## config.mk

```make
export PLATFORM = ihp-sg13g2
export DESIGN_NAME = tower_game_fsm
export DESIGN_NICKNAME = d
export VERILOG_FILES = /design/src/rtl/tower_game_fsm.sv
export SDC_FILE = /design/constraint.sdc
export NUM_CORES = 1
export LEC_CHECK = 0
export BUFFER_PORTS_ARGS = -buffer_cell sg13g2_buf_4
export CAP_MARGIN = 30
export CORE_AREA = 22 22 87 90
export DETAILED_ROUTE_END_ITERATION = 12
export DIE_AREA = 0 0 109 112
export PLACE_DENSITY = 0.72
export SYNTH_ARGS = -nofsm -noshare
export SYNTH_HDL_FRONTEND = slang
export SYNTH_SLANG_ARGS = --single-unit
```

## constraint.sdc

```tcl
create_clock -name clk -period 1.4 [get_ports clk]
set_clock_uncertainty 0.05 [all_clocks]
set_input_delay 0.14 -clock clk [delete_from_list [all_inputs] [get_ports clk]]
set_output_delay 0.14 -clock clk [all_outputs]
set_load 0.02 [all_outputs]
```

## src/rtl/tower_game_fsm.sv

```systemverilog
// Gameplay controller for the tower-stacking game: sequences rows with a counter,
// tracks chances and score, and drives load/enable strobes for the gameplay datapath.
module tower_game_fsm #(
    parameter int NUM_ROWS   = 7,
    parameter int ROW_W      = 3,
    parameter int Y_BASE     = 104,
    parameter int ROW_HEIGHT = 16,
    parameter int X_MIN      = 0,
    parameter int X_MAX      = 144,
    parameter int X_W        = 8,
    parameter int Y_W        = 7,
    parameter int CHANCES    = 3,
    parameter int CH_W       = 2,
    parameter int SCORE_W    = 4
) (
    input  logic               clk,
    input  logic               reset,
    input  logic               s,
    input  logic               p,
    input  logic               o,
    output logic               ld_x,
    output logic               ld_y,
    output logic               ld_d,
    output logic               enable,
    output logic               save_x,
    output logic               new_direction,
    output logic [X_W-1:0]     new_x_position,
    output logic [Y_W-1:0]     new_y_position,
    output logic [1:0]         game_status,
    output logic [ROW_W-1:0]   row,
    output logic [SCORE_W-1:0] score,
    output logic [CH_W-1:0]    chances_left
);

    typedef enum logic [2:0] {
        PREP   = 3'd0,
        MOVE   = 3'd1,
        PAUSED = 3'd2,
        PLACE  = 3'd3,
        WIN    = 3'd4,
        LOSE   = 3'd5
    } state_t;

    localparam logic [ROW_W-1:0] LAST_ROW     = ROW_W'(NUM_ROWS - 1);
    localparam logic [CH_W-1:0]  CHANCES_INIT = CH_W'(CHANCES);

    state_t             state_q, state_d;
    logic [ROW_W-1:0]   row_q, row_d;
    logic [SCORE_W-1:0] score_q, score_d;
    logic [CH_W-1:0]    chances_q, chances_d;
    logic               s_q, p_q;
    logic               s_rise, p_rise;
    logic               accept;
    logic [Y_W-1:0]     row_y;

    // Key history resets high so a key held through reset is not seen as a press.
    always_ff @(posedge clk or posedge reset) begin
        if (reset) begin
            state_q   <= PREP;
            row_q     <= '0;
            score_q   <= '0;
            chances_q <= CHANCES_INIT;
            s_q       <= 1'b1;
            p_q       <= 1'b1;
        end else begin
            state_q   <= state_d;
            row_q     <= row_d;
            score_q   <= score_d;
            chances_q <= chances_d;
            s_q       <= s;
            p_q       <= p;
        end
    end

    assign s_rise = s & ~s_q;
    assign p_rise = p & ~p_q;
    assign accept = (row_q == '0) || o;
    // Modular arithmetic in Y_W bits gives the truncated row height directly.
    assign row_y  = Y_W'(Y_BASE) - Y_W'(row_q) * Y_W'(ROW_HEIGHT);

    always_comb begin
        state_d        = state_q;
        row_d          = row_q;
        score_d        = score_q;
        chances_d      = chances_q;
        ld_x           = 1'b0;
        ld_y           = 1'b0;
        ld_d           = 1'b0;
        enable         = 1'b0;
        save_x         = 1'b0;
        new_direction  = 1'b0;
        new_x_position = '0;
        new_y_position = '0;
        game_status    = 2'b01;

        case (state_q)
            PREP: begin
                ld_x           = 1'b1;
                ld_y           = 1'b1;
                ld_d           = 1'b1;
                new_direction  = ~row_q[0];
                new_x_position = row_q[0] ? X_W'(X_MAX) : X_W'(X_MIN);
                new_y_position = row_y;
                state_d        = MOVE;
            end
            MOVE: begin
                enable = 1'b1;
                if (p_rise) begin
                    state_d = PAUSED;
                end else if (s_rise) begin
                    state_d = PLACE;
                end
            end
            PAUSED: begin
                game_status = 2'b00;
                if (p_rise) begin
                    state_d = MOVE;
                end
            end
            PLACE: begin
                if (accept) begin
                    save_x = 1'b1;
                    if (row_q != '0 && score_q != '1) begin
                        score_d = score_q + 1'b1;
                    end
                    if (row_q == LAST_ROW) begin
                        state_d = WIN;
                    end else begin
                        row_d   = row_q + 1'b1;
                        state_d = PREP;
                    end
                end else if (chances_q == CH_W'(1)) begin
                    chances_d = '0;
                    state_d   = LOSE;
                end else begin
                    chances_d = chances_q - 1'b1;
                    state_d   = PREP;
                end
            end
            WIN, LOSE: begin
                game_status = (state_q == WIN) ? 2'b10 : 2'b11;
                if (s_rise) begin
                    row_d     = '0;
                    score_d   = '0;
                    chances_d = CHANCES_INIT;
                    state_d   = PREP;
                end
            end
            default: begin
                state_d = PREP;
            end
        endcase
    end

    assign row          = row_q;
    assign score        = score_q;
    assign chances_left = chances_q;

endmodule

```

==> results_dict.tcl <==
set metrics [dict create \
    critPathBufInv 1 \
    fin_tns_setup_ns 0 \
    yosys-top-cells-area "dfrbpq_1 (43%), buf_1 (6.3%), inv_1 (4.8%)" \
    grtUsageTotal_pct 4.11 \
    via_count 838 \
    cts_root_buffer "buf_2" \
    synth_area_um2 1600 \
    arrival_ns 1.08 \
    endpoint_kind "output pin" \
    dieArea_um2 12200 \
    crit_required_ns 1.21 \
    syn2layout_area_growth_pct 26.6 \
    antenna_left 0 \
    slowest_stage "nand3b_1" \
    grt_start_max_net_pins 9 \
    finalCritPeriodShare_pct 90.5 \
    wire_per_inst_um 23.7 \
    finalNetCount 153 \
    cp-start-kind "flop" \
    setup_viol 0 \
    cp_cell_sequence "nand3b_1 -> a21oi_2 -> buf_4" \
    drc 0 \
    ys_seq_area_share_pct 42.8 \
    clk_pin_slew_ns 0.08 \
    synth_top_cell_area_share_pct 42.8 \
    power.leakage_nw 142 \
    grt_pass1_wl_um 5490 \
    nWellTaps 0 \
    finalHoldViolations 0 \
    cts_sinks 14 \
    drtPass1Iterations 4 \
    portBuffers 27 \
    syn_inst 117 \
    synth.mux.area_fraction_pct 2.27 \
    yosysWarnings 1 \
    antenna_cells 0 \
    worstSetupPathType "reg -> out" \
    yosys.area_share.simple_pct 26.6 \
    synth_xor_xnor_area_share_pct 0 \
    ios 37 \
    start_util_pct 38.5 \
    status "finished, final reports clean" \
    clk_path_buf_depth 2 \
    ys_types 24 \
    worstMarginPinSlew_ns 0.294 \
    numCtsBuffers 3 \
    cts_tree "done" \
    dp_hpwl_um 2850 \
    first_iter_violations 66 \
    yosysTopAreaCell "dfrbpq_1" \
    slew_violations 0 \
    slowest_delay_ns 0.31 \
    synth_flop_cell "dfrbpq_1" \
    wirelength_um 3460 \
    hold_class "in -> reg" \
    synth_comb_area_leader "simple AND/OR/NAND/NOR gates" \
    final_layout_size_suffix_gt1_share_pct 22.6 \
    rows 17 \
    overflow 0 \
    die_y_um 112 \
    crit_family "simple AND/OR/NAND/NOR gates" \
    antenna_found_initial 0 \
    crit_fanout 8 \
    design.core.area_um2 4160 \
    cap_violations 0 \
    slew_headroom_pct 88.3 \
    ys_ff_latch 14 \
    rsz0062_at_grt "false" \
    max_freq_ghz 0.789 \
    syn_avg_cell_area_um2 13.7 \
    worstSkewPairLatency_ns 0.17 \
    drv_fanout 0 \
    h-tree-depth 1 \
    vias_per_cell 5.74 \
    vdd_drop_max_mv 5.47 \
    power.density_nw_per_um2 1030 \
    post-route-util_pct 48.7 \
    die_width_um 109 \
    gp_congestion 0.529 \
    postCtsSetupRepairBufs 0 \
    grt_pass1_vias 825 \
    synth_compound_area_share_pct 16.8 \
    min_period_ns 1.27 \
]
-- cell type report --
class                      count  area (um^2)
clock buffer                   3         27.2
inverter                      14         76.2
tie                            9         65.3
multi-input combinational     74          737
sequential                    14          686
fill                         259         2140
timing repair buffer          32          437
-- metrics by stage --
step,hold WS [ns],std cells,setup slack [ns],area [um^2],total power [mW]
2_1_floorplan,0.141,125,0.137,1660,1.50
6_report,0.0283,146,0.133,2030,2.09
5_1_grt,0.00186,146,0.0273,2030,2.23
3_3_place_gp,0.217,142,0.274,1980,1.96
4_1_cts,0.0168,145,0.0254,2010,2.11
3_5_place_dp,0.219,142,0.240,1980,1.98
-- report_power, final --
group	switching, mW	internal (mW)	total (mW)
Sequential	0.131	0.759	0.890
Combinational	0.565	0.512	1.08
Clock	0.0802	0.0433	0.124
-- state kept, by name, indices dropped and copies added, names as in the netlist --
register / cells
score: 4
row: 3
state_q: 3
chances_left: 2
p_q: 1
s_q: 1
-- routing by layer --
layer   wire (um)  part of all wire, %  vias up  GRT usage, %
Metal2       1780                   51      382          10.1
Metal1          -                    -      440             -
Metal4         99                  2.9        0             0
Metal5          0                    0        -             0
Metal3       1580                   46       16          6.79
-- Yosys cell counts, types with 2 or more instances --
cell type and instances:
nor3_1 6, dfrbpq_1 14, nand3_1 2, mux2_1 2, nor2_1 9, a22oi_1 3, a21oi_1 8, and2_1 2
buf_1 14, a21o_1 6, or2_1 3, nand4_1 2, inv_1 14, o21ai_1 8, nor2b_1 3, nand3b_1 2
nand2_1 8, nand2b_1 5
-- cell usage in the layout, fill, tap and decap left out, drive strengths merged, types with 2 or more instances in the layout --
cell type	n
nand2	8
a21o	6
nor2	9
buf	34
o21ai	8
nand2b	5
and2	2
nor2b	3
mux2	2
a21oi	8
inv	14
nand3	2
tielo	9
nand4	2
dfrbpq	14
nor3	7
or2	3
nand3b	2
a22oi	3
-- cell families after synthesis --
family	count (synthesis)
AND/OR/NAND/NOR	46
other	1
buffers and inverters	28
flip-flops	14
AO/OA/AOI/OAI	26
multiplexers	2
-- timing repair --
item | 4_1_cts | 5_1_grt
endpoints found under the setup margin | 0 | 1
hold buffers | 0 | 1
hold endpoints to repair | 0 | 1
gates resized for setup | 0 | 1
-- worst paths after layout --
path                                 start              end  slack, ns  cells past startpoint
worst min register to register    score[3]         score[3]       0.30                      2
worst min-delay path                     p              p_q       0.03                      2
min in group asynchronous            reset  chances_left[1]       0.25                      2
worst max-delay path            state_q[2]           save_x       0.13                      3
max in group asynchronous            reset         score[1]       0.75                      3
worst max register to register  state_q[2]         score[2]       0.19                      4
Power figures use the tool's default switching activity.
